File: config.mk
export PLATFORM = asap7
export DESIGN_NAME = muldiv_unit_flat
export DESIGN_NICKNAME = d
export VERILOG_FILES = /design/src/rtl/muldiv_unit_if.sv /design/src/rtl/muldiv_unit.sv /design/src/flat_wrapper.sv
export SDC_FILE = /design/constraint.sdc
export NUM_CORES = 1
export LEC_CHECK = 0
export BUFFER_PORTS_ARGS = -buffer_cell BUFx4_ASAP7_75t_R
export CAP_MARGIN = 20
export CORE_ASPECT_RATIO = 0.7
export CORE_MARGIN = 1
export CORE_UTILIZATION = 50
export CORNER = TC
export CTS_CLUSTER_SIZE = 12
export DETAILED_ROUTE_END_ITERATION = 7
export PLACE_DENSITY = 0.71
export SLEW_MARGIN = 20
export SYNTH_ARGS = -nofsm -noshare
export SYNTH_HDL_FRONTEND = slang
export SYNTH_SLANG_ARGS = --single-unit
File: constraint.sdc
# times in ps, capacitances in fF
create_clock -name clk_i -period 1270 [get_ports clk_i]
set_input_delay 254 -clock clk_i [delete_from_list [all_inputs] [get_ports clk_i]]
set_output_delay 254 -clock clk_i [all_outputs]
set_load 1 [all_outputs]
File: src/rtl/muldiv_unit_if.sv
// Handshake/operand bundle between the execution stage and the iterative RV32M unit.
interface muldiv_unit_if #(
  parameter int unsigned XLEN = 32
);
  logic            start_i;
  logic            kill_i;
  logic [2:0]      funct3_i;
  logic [XLEN-1:0] dat_a_i;
  logic [XLEN-1:0] dat_b_i;
  logic            stall_o;
  logic            busy_o;
  logic            done_o;
  logic [XLEN-1:0] result_o;

  modport master (
    output start_i, kill_i, funct3_i, dat_a_i, dat_b_i,
    input  stall_o, busy_o, done_o, result_o
  );

  modport slave (
    input  start_i, kill_i, funct3_i, dat_a_i, dat_b_i,
    output stall_o, busy_o, done_o, result_o
  );
endinterface

File: src/rtl/muldiv_unit.sv
// Iterative RV32M multiply/divide engine: shift-add multiply, restoring divide,
// one bit per cycle on magnitudes with a final sign fix-up.
module muldiv_unit #(
  parameter int unsigned XLEN = 32
) (
  input logic          clk_i,
  input logic          rst_ni,
  muldiv_unit_if.slave bus
);

  localparam int unsigned CW = $clog2(XLEN);

  typedef enum logic [1:0] {IDLE, CALC, FIX, DONE} state_t;

  state_t            state_q, state_d;
  logic [CW-1:0]     cnt_q, cnt_d;
  logic [2:0]        op_q, op_d;
  logic [2*XLEN-1:0] acc_q, acc_d;
  logic [XLEN-1:0]   opd_q, opd_d;
  logic              neg_q, neg_d;
  logic [XLEN-1:0]   result_q, result_d;

  logic [2:0]        f;
  logic              is_div_in, signed_a_in, signed_b_in, sa, sb;
  logic [XLEN-1:0]   a, b, mag_a, mag_b;
  logic              div_zero, div_ovf;
  logic [XLEN-1:0]   special_res;
  logic              accept;

  assign f = bus.funct3_i;
  assign a = bus.dat_a_i;
  assign b = bus.dat_b_i;

  assign is_div_in   = f[2];
  assign signed_a_in = (f == 3'b001) || (f == 3'b010) || (f == 3'b100) || (f == 3'b110);
  assign signed_b_in = (f == 3'b001) || (f == 3'b100) || (f == 3'b110);
  assign sa          = signed_a_in & a[XLEN-1];
  assign sb          = signed_b_in & b[XLEN-1];
  assign mag_a       = sa ? -a : a;
  assign mag_b       = sb ? -b : b;

  assign div_zero = is_div_in && (b == '0);
  assign div_ovf  = ((f == 3'b100) || (f == 3'b110)) &&
                    (a == {1'b1, {(XLEN-1){1'b0}}}) && (b == '1);

  // Divide-by-zero yields the RISC-V defined values; overflow yields MIN / 0.
  always_comb begin
    special_res = '0;
    if (div_zero)
      special_res = f[1] ? a : '1;
    else if (div_ovf)
      special_res = f[1] ? '0 : {1'b1, {(XLEN-1){1'b0}}};
  end

  assign accept = (state_q == IDLE) && bus.start_i && !bus.kill_i;

  // One iteration of each algorithm; both share the double-width accumulator.
  logic [XLEN:0]     mul_sum, div_upper, div_diff;
  logic [2*XLEN-1:0] mul_next, div_next;

  assign mul_sum   = {1'b0, acc_q[2*XLEN-1:XLEN]} + (acc_q[0] ? {1'b0, opd_q} : '0);
  assign mul_next  = {mul_sum, acc_q[XLEN-1:1]};
  assign div_upper = acc_q[2*XLEN-1:XLEN-1];
  assign div_diff  = div_upper - {1'b0, opd_q};
  assign div_next  = div_diff[XLEN] ? {acc_q[2*XLEN-2:0], 1'b0}
                                    : {div_diff[XLEN-1:0], acc_q[XLEN-2:0], 1'b1};

  logic [2*XLEN-1:0] prod_fix;
  logic [XLEN-1:0]   quot_fix, rem_fix, fix_res;

  assign prod_fix = neg_q ? -acc_q : acc_q;
  assign quot_fix = neg_q ? -acc_q[XLEN-1:0] : acc_q[XLEN-1:0];
  assign rem_fix  = neg_q ? -acc_q[2*XLEN-1:XLEN] : acc_q[2*XLEN-1:XLEN];

  always_comb begin
    fix_res = '0;
    case (op_q)
      3'b000:                 fix_res = prod_fix[XLEN-1:0];
      3'b001, 3'b010, 3'b011: fix_res = prod_fix[2*XLEN-1:XLEN];
      3'b100, 3'b101:         fix_res = quot_fix;
      default:                fix_res = rem_fix;
    endcase
  end

  always_comb begin
    state_d  = state_q;
    cnt_d    = cnt_q;
    op_d     = op_q;
    acc_d    = acc_q;
    opd_d    = opd_q;
    neg_d    = neg_q;
    result_d = result_q;
    case (state_q)
      IDLE: begin
        if (accept) begin
          op_d = f;
          if (div_zero || div_ovf) begin
            result_d = special_res;
            state_d  = DONE;
          end else begin
            state_d = CALC;
            cnt_d   = CW'(XLEN - 1);
            neg_d   = (f == 3'b110) ? sa : (sa ^ sb);
            acc_d   = is_div_in ? {{XLEN{1'b0}}, mag_a} : {{XLEN{1'b0}}, mag_b};
            opd_d   = is_div_in ? mag_b : mag_a;
          end
        end
      end
      CALC: begin
        acc_d = op_q[2] ? div_next : mul_next;
        cnt_d = cnt_q - CW'(1);
        if (cnt_q == '0)
          state_d = FIX;
      end
      FIX: begin
        result_d = fix_res;
        state_d  = DONE;
      end
      default: state_d = IDLE;
    endcase
    // A flush wins over everything, including a pending result load.
    if (bus.kill_i) begin
      state_d  = IDLE;
      result_d = result_q;
    end
  end

  always_ff @(posedge clk_i or negedge rst_ni) begin
    if (!rst_ni) begin
      state_q  <= IDLE;
      cnt_q    <= '0;
      op_q     <= '0;
      acc_q    <= '0;
      opd_q    <= '0;
      neg_q    <= 1'b0;
      result_q <= '0;
    end else begin
      state_q  <= state_d;
      cnt_q    <= cnt_d;
      op_q     <= op_d;
      acc_q    <= acc_d;
      opd_q    <= opd_d;
      neg_q    <= neg_d;
      result_q <= result_d;
    end
  end

  assign bus.stall_o  = accept || (state_q == CALC) || (state_q == FIX);
  assign bus.busy_o   = (state_q == CALC) || (state_q == FIX);
  assign bus.done_o   = (state_q == DONE);
  assign bus.result_o = result_q;

endmodule

File: src/flat_wrapper.sv
// flat-port wrapper written by rule: the top's interface ports become plain ports
module muldiv_unit_flat 
#(
  parameter int unsigned XLEN = 32
)
  (clk_i, rst_ni, bus_start_i, bus_kill_i, bus_funct3_i, bus_dat_a_i, bus_dat_b_i, bus_stall_o, bus_busy_o, bus_done_o, bus_result_o);
  muldiv_unit_if #(.XLEN(XLEN)) bus_i ();
  input logic clk_i;
  input logic rst_ni;
  input wire logic [$bits(bus_i.start_i)-1:0] bus_start_i;
  input wire logic [$bits(bus_i.kill_i)-1:0] bus_kill_i;
  input wire logic [$bits(bus_i.funct3_i)-1:0] bus_funct3_i;
  input wire logic [$bits(bus_i.dat_a_i)-1:0] bus_dat_a_i;
  input wire logic [$bits(bus_i.dat_b_i)-1:0] bus_dat_b_i;
  output wire logic [$bits(bus_i.stall_o)-1:0] bus_stall_o;
  output wire logic [$bits(bus_i.busy_o)-1:0] bus_busy_o;
  output wire logic [$bits(bus_i.done_o)-1:0] bus_done_o;
  output wire logic [$bits(bus_i.result_o)-1:0] bus_result_o;
  assign bus_i.start_i = bus_start_i;
  assign bus_i.kill_i = bus_kill_i;
  assign bus_i.funct3_i = bus_funct3_i;
  assign bus_i.dat_a_i = bus_dat_a_i;
  assign bus_i.dat_b_i = bus_dat_b_i;
  assign bus_stall_o = bus_i.stall_o;
  assign bus_busy_o = bus_i.busy_o;
  assign bus_done_o = bus_i.done_o;
  assign bus_result_o = bus_i.result_o;
  muldiv_unit #(.XLEN(XLEN)) u_core (.clk_i(clk_i), .rst_ni(rst_ni), .bus(bus_i));
endmodule
==> results.toml, run 1 <==
[route]
route.vias.total = 23900
initialDrtViolationCount = 889
wl_per_cell_um = 3.19
drcViolationCount = 0
wl_um = 8260
viasPerCell = 9.23
ant_nets = 0
first_pass_iters = 4

[logic_synthesis]
ys_async_sr_fraction = 1.00
synth_seq_cells = 139
synth_cells = 2301
post_synth_num_cell_types = 42
yosysSeqAreaShare = 0.192
syn_area_um2 = 275
yosysWarnings = 1
avgSynthCellArea_um2 = 0.119
synth_ff_type = "DFFASRHQNx1"

[floorplanning]
die_h_um = 21.6
rows = 72
core_um2 = 544
dieArea_um2 = 648
io_pins = 106
start_util = 0.505
dieWidth_um = 30.0

[clock_tree]
cts_inserted_buffers = 17
cts_tree = "built"
cts_buffer_depth = 2
ctsResizeCount = 0
root_buffer = "BUFx8"
numClockSinks = 139
path_clk_slew_ps = 14
ctsHoldBuffers = 0
clock_latency_ps = 85
post-cts-setup-buffers = 0
htree_levels = 4

[cells_and_area]
layout_common_cells = "XNOR2x2, AO21x1, INVx1"
areaGrowthSynthToFinish_pct = 6.59
layout_commonest_cell = "XNOR2x2"
n_fill_cell = 2872
regArea_um2 = 52.7
fin_nets = 2471
multi_input_area_um2 = 201
drive_gt1_frac = 0.417
design_area_um2 = 293
antennaDiodeCount = 0

[job]
maxCapViolCount = 0

[global_routing]
grt_max_degree = 76
grt_pass1_wl_um = 11900
use_m2 = 0.380
use_m3 = 0.269
busiest_layer = "M2"
grt.overflow.total = 0
track_usage = 0.150
grtUsagem4 = 0.0667
grt_pass1_vias = 20000

[timing]
skew_ps = 8.72
worst_slew_pin_slew_ps = 245
setup_violations = 0
final_hold_viol_count = 0
rsz0062_at_grt = "no"
fin_crit_sh = 0.639
max-slew-margin-rel = 0.234
fin_tns_setup_ps = 0
min_period_ps = 812
max_freq_mhz = 1230
drv_slew = 0

[power_and_ir_drop]
p_per_area_nw_per_um2 = 5040
ir_drop_uv = 2410
leakage_nw = 230
total_power_w = 0.00148

[worst_setup_path]
cp_data_arrival_time_ps = 868
timing.critical_path.to_type = "flip-flop"
cp_slowest_stage_delay_ps = 70
cp.required_ps = 1325
timing_worst_setup_path_type = "input pin to flip-flop"
crit_buf_inv = 3
cp-start-kind = "input pin"
crit_fanout = 40
slowest_stage = "OR5x1"
crit_family = "simple AND/OR/NAND/NOR gates"
crit_chain = "BUFx4 > OR5x1 > OR4x1 > OR5x1 > OR3x1 > OR3x1 > OA21x2 > AND2x2 > NOR2x1 > BUFx6f > BUFx6f > AO32x1 > AO21x1"

[hold_path]
hold_path_class = "flip-flop to flip-flop"

[placed_design]
hpwl_um = 6260
placed_area_um2 = 285
io_buffers = 105
globalplace.congestion = 0.652

[outcome]
outcome = "complete, no violations"
path summary, 6_finish.rpt:
path,start,endpoint,slack [ps],cells after the start
hold / removal,u_core.bus.result_o[28]$_DFFE_PN0P_,u_core.bus.result_o[28]$_DFFE_PN0P_,59,1
hold reg to reg,u_core.bus.result_o[28]$_DFFE_PN0P_,u_core.bus.result_o[28]$_DFFE_PN0P_,59,1
setup reg to reg,u_core.acc_q[0]$_DFFE_PN0P_,u_core.acc_q[60]$_DFFE_PN0P_,633,11
max in group asynchronous,rst_ni,u_core.acc_q[57]$_DFFE_PN0P_,900,3
setup / recovery,bus_dat_b_i[3],u_core.acc_q[40]$_DFFE_PN0P_,458,13
min in group asynchronous,rst_ni,u_core.bus.result_o[2]$_DFFE_PN0P_,189,1
state kept, by name, summed over array words and instances (netlist names):
| register | cells |
|---|---|
| u_core.opd_q | 32 |
| u_core.op_q | 3 |
| u_core.state_q | 2 |
| u_core.cnt_q | 5 |
| u_core.acc_q | 64 |
| u_core.neg_q | 1 |
| u_core.bus.result_o | 32 |
layer usage:
layer  routed length (µm)  share of wire
M2                   2990           0.36
M3                   3630           0.44
M4                   1490           0.18
M5                    148          0.018
M6                      0              0
M7                      0              0
logic make-up (layout without fill, tap and decap cells):
kind of cell	Yosys count	after routing	synth area share
AO/OA/AOI/OAI	719	719	0.294
flip-flops	139	139	0.192
other	1	139	0.000159
buffers and inverters	349	320	0.0758
AND/OR/NAND/NOR	784	784	0.261
XOR/XNOR	272	272	0.159
adder cells (fa/ha/maj)	37	37	0.0182
stage by stage:
step,utilization,setup WS [ps],instances,hold slack (ps)
final,0.538,458,2591,58.5
after global routing,0.538,458,2591,60.1
after CTS,0.537,415,2588,58.4
after detailed placement,0.523,335,2557,58.7
after global placement,0.523,349,2556,58.3
after floorplan,-,572,2439,55.1
synth_stat cells (24+ instances only):
master / instances / area [µm²]
MAJx2: 35 / 4.59
INVx1: 167 / 7.30
AND4x1: 49 / 5.00
NAND2x1: 133 / 11.6
AO21x1: 202 / 17.7
OR2x2: 72 / 6.30
XOR2x2: 28 / 4.49
OR3x1: 115 / 10.1
AND2x2: 154 / 13.5
BUFx2: 175 / 12.8
OR5x1: 24 / 2.80
OA21x2: 156 / 15.9
AO32x1: 34 / 3.97
XNOR2x2: 244 / 39.1
DFFASRHQNx1: 139 / 52.7
OAI21x1: 41 / 4.78
AO221x1: 27 / 3.94
NOR2x1: 84 / 7.35
OA211x2: 123 / 14.3
AND3x1: 92 / 8.05
OR4x1: 37 / 3.78
AOI21x1: 51 / 5.95
final cells by class:
| cell class | count | share of cell area |
|---|---|---|
| clock buffers | 21 | 0.0207 |
| clock inverters | 10 | 0.00473 |
| repair buffers | 121 | 0.0436 |
| flip-flops and latches | 139 | 0.180 |
| tie cells | 139 | 0.0208 |
| inverters | 168 | 0.0253 |
| well taps | 181 | 0.0180 |
| multi-input cells | 1812 | 0.687 |
power by group:
| part | leakage (nW) | switching [W] | internal [W] |
|---|---|---|---|
| clock network | 10.7 | 0.0000688 | 0.000105 |
| logic | 195 | 0.000464 | 0.000540 |
| registers | 24.3 | 0.000115 | 0.000183 |
| total | 230 | 0.000648 | 0.000828 |
(Power assumes the default switching activity.)
==> run 2: changes to the inputs <==
- clock period: 1270 -> 750 ps (I/O delays scaled with it)
==> run 2 against run 1 <==
Routed wire length shrank 0.71%. First-iteration DRC count shrank 5.4%. Count of clock-buffer cells in the layout is the same. Critical path depth shrank 1. Flip-flop and latch count is the same. Sequential share of layout area is essentially flat. Clock skew shrank 1.4 ps. Power grew 69%.
==> results.toml, run 2 (same netlist as run 1, synthesis figures left out) <==
[timing]
rsz0062_at_grt = "no"
fin_tns_setup_ps = 0
setup_violations = 0
min_period_ps = 616
worst_slew_pin_slew_ps = 304
skew_ps = 7.28
max-slew-margin-rel = 0.0503
drv_slew = 0
fin_crit_sh = 0.821
max_freq_mhz = 1620
final_hold_viol_count = 0

[clock_tree]
ctsResizeCount = 0
numClockSinks = 139
cts_tree = "built"
cts_buffer_depth = 2
path_clk_slew_ps = 14
cts_inserted_buffers = 17
root_buffer = "BUFx8"
post-cts-setup-buffers = 0
clock_latency_ps = 83
ctsHoldBuffers = 0
htree_levels = 4

[route]
initialDrtViolationCount = 841
wl_um = 8200
wl_per_cell_um = 3.16
ant_nets = 0
first_pass_iters = 6
dr_wl_m4_um = 1500
drcViolationCount = 0
viasPerCell = 9.23
detail_route.wirelength.m2_um = 3010
route.vias.total = 24000
dr_wl_m3_um = 3520

[power_and_ir_drop]
p_per_area_nw_per_um2 = 8520
ir_drop_uv = 3650
total_power_w = 0.00250
leakage_nw = 231

[cells_and_area]
antennaDiodeCount = 0
layout_common_cells = "XNOR2x2, AO21x1, INVx1"
design_area_um2 = 293
stdcell_count = 2600
largest_reg_flops = 64
regMostFlops = "u_core.acc_q"
fin_nets = 2480
final_util = 0.539
areaGrowthSynthToFinish_pct = 6.71
layout_commonest_cell = "XNOR2x2"
drive_gt1_frac = 0.419

[worst_setup_path]
cp.required_ps = 806
crit_path_start = "bus_dat_b_i[3]"
r2r_slack_ps = 156
cp-endpoint = "u_core.acc_q[32]$_DFFE_PN0P_"
cp-start-kind = "input pin"
r2r_start = "u_core.acc_q[46]$_DFFE_PN0P_"
crit_fanout = 62
timing_worst_setup_path_type = "input pin to flip-flop"
r2r_cells = 10
cp_data_arrival_time_ps = 672
timing.critical_path.to_type = "flip-flop"
r2r-end = "u_core.acc_q[59]$_DFFE_PN0P_"

[placed_design]
io_buffers = 105
placed_area_um2 = 286
hpwl_um = 6280
dp.cells = 2567
globalplace.congestion = 0.659

[floorplanning]
io_pins = 106
dieArea_um2 = 648
core_um2 = 544
dieWidth_um = 30.0
start_util = 0.505
rows = 72
die_h_um = 21.6

[global_routing]
grt_pass1_vias = 20100
grt_max_degree = 83
track_usage = 0.150
grt_pass1_wl_um = 11900
grt.overflow.total = 0

[hold_path]
hold_path_class = "flip-flop to flip-flop"

[outcome]
outcome = "complete, no violations"

[job]
maxCapViolCount = 0
==> run 2: changes by cell type in the layout (fill, tap and decap cells not counted), sizes merged <==
cell | previous run | this run
BUF | 142 | 151
INV | 176 | 177
CKINVDC | 2 | 1
==> run 2: per-layer routing <==
metal	vias to the layer above	part of all wire	global-route usage
M1	8259	-	-
M2	13200	0.37	0.382
M3	2329	0.43	0.265
M4	197	0.18	0.0656
M5	8	0.021	0.0250
M6	0	0.00073	0
M7	-	0	0
==> run 2: metrics by stage <==
step	worst slack (ps)	hold slack [ps]
2_1_floorplan	156	55.1
3_3_place_gp	75.6	57.5
3_5_place_dp	65.8	58.4
4_1_cts	152	58.4
5_1_grt	131	60.4
6_report	134	58.5
==> run 2: worst min path at each step <==
stage	from	endpoint	cells after the start
6_report	u_core.bus.result_o[28]$_DFFE_PN0P_	u_core.bus.result_o[28]$_DFFE_PN0P_	1
3_5_place_dp	u_core.bus.result_o[7]$_DFFE_PN0P_	u_core.bus.result_o[7]$_DFFE_PN0P_	1
2_1_floorplan	u_core.bus.result_o[19]$_DFFE_PN0P_	u_core.bus.result_o[19]$_DFFE_PN0P_	1
5_1_grt	u_core.bus.result_o[19]$_DFFE_PN0P_	u_core.bus.result_o[19]$_DFFE_PN0P_	1
3_3_place_gp	u_core.bus.result_o[19]$_DFFE_PN0P_	u_core.bus.result_o[19]$_DFFE_PN0P_	1
4_1_cts	u_core.bus.result_o[28]$_DFFE_PN0P_	u_core.bus.result_o[28]$_DFFE_PN0P_	1
==> run 2: critical path: stages <==
cell and delay [ps]:
BUFx4 25, OR5x1 59, OR4x1 54, OR5x1 67, OR3x1 52, OR3x1 42, OA21x2 27, AND2x2 33
NOR2x1 16, BUFx6f 45, AO32x1 47, AO21x1 17
==> run 2: power by group <==
part | switching, W | leakage (nW) | total [W] | internal [W]
combinational | 0.000793 | 196 | 0.00171 | 0.000916
clock | 0.000117 | 10.5 | 0.000291 | 0.000174
sequential | 0.000185 | 24.3 | 0.000495 | 0.000310
==> run 2: layout make-up <==
class                   count  area, µm²
inverters                 168       7.39
fillers                  2876        251
flip-flops and latches    139       52.7
clock buffers              21       5.93
multi-input cells        1812        201
well taps                 181       5.28
repair buffers            130       13.4
tie cells                 139       6.08
clock inverters            10       1.22
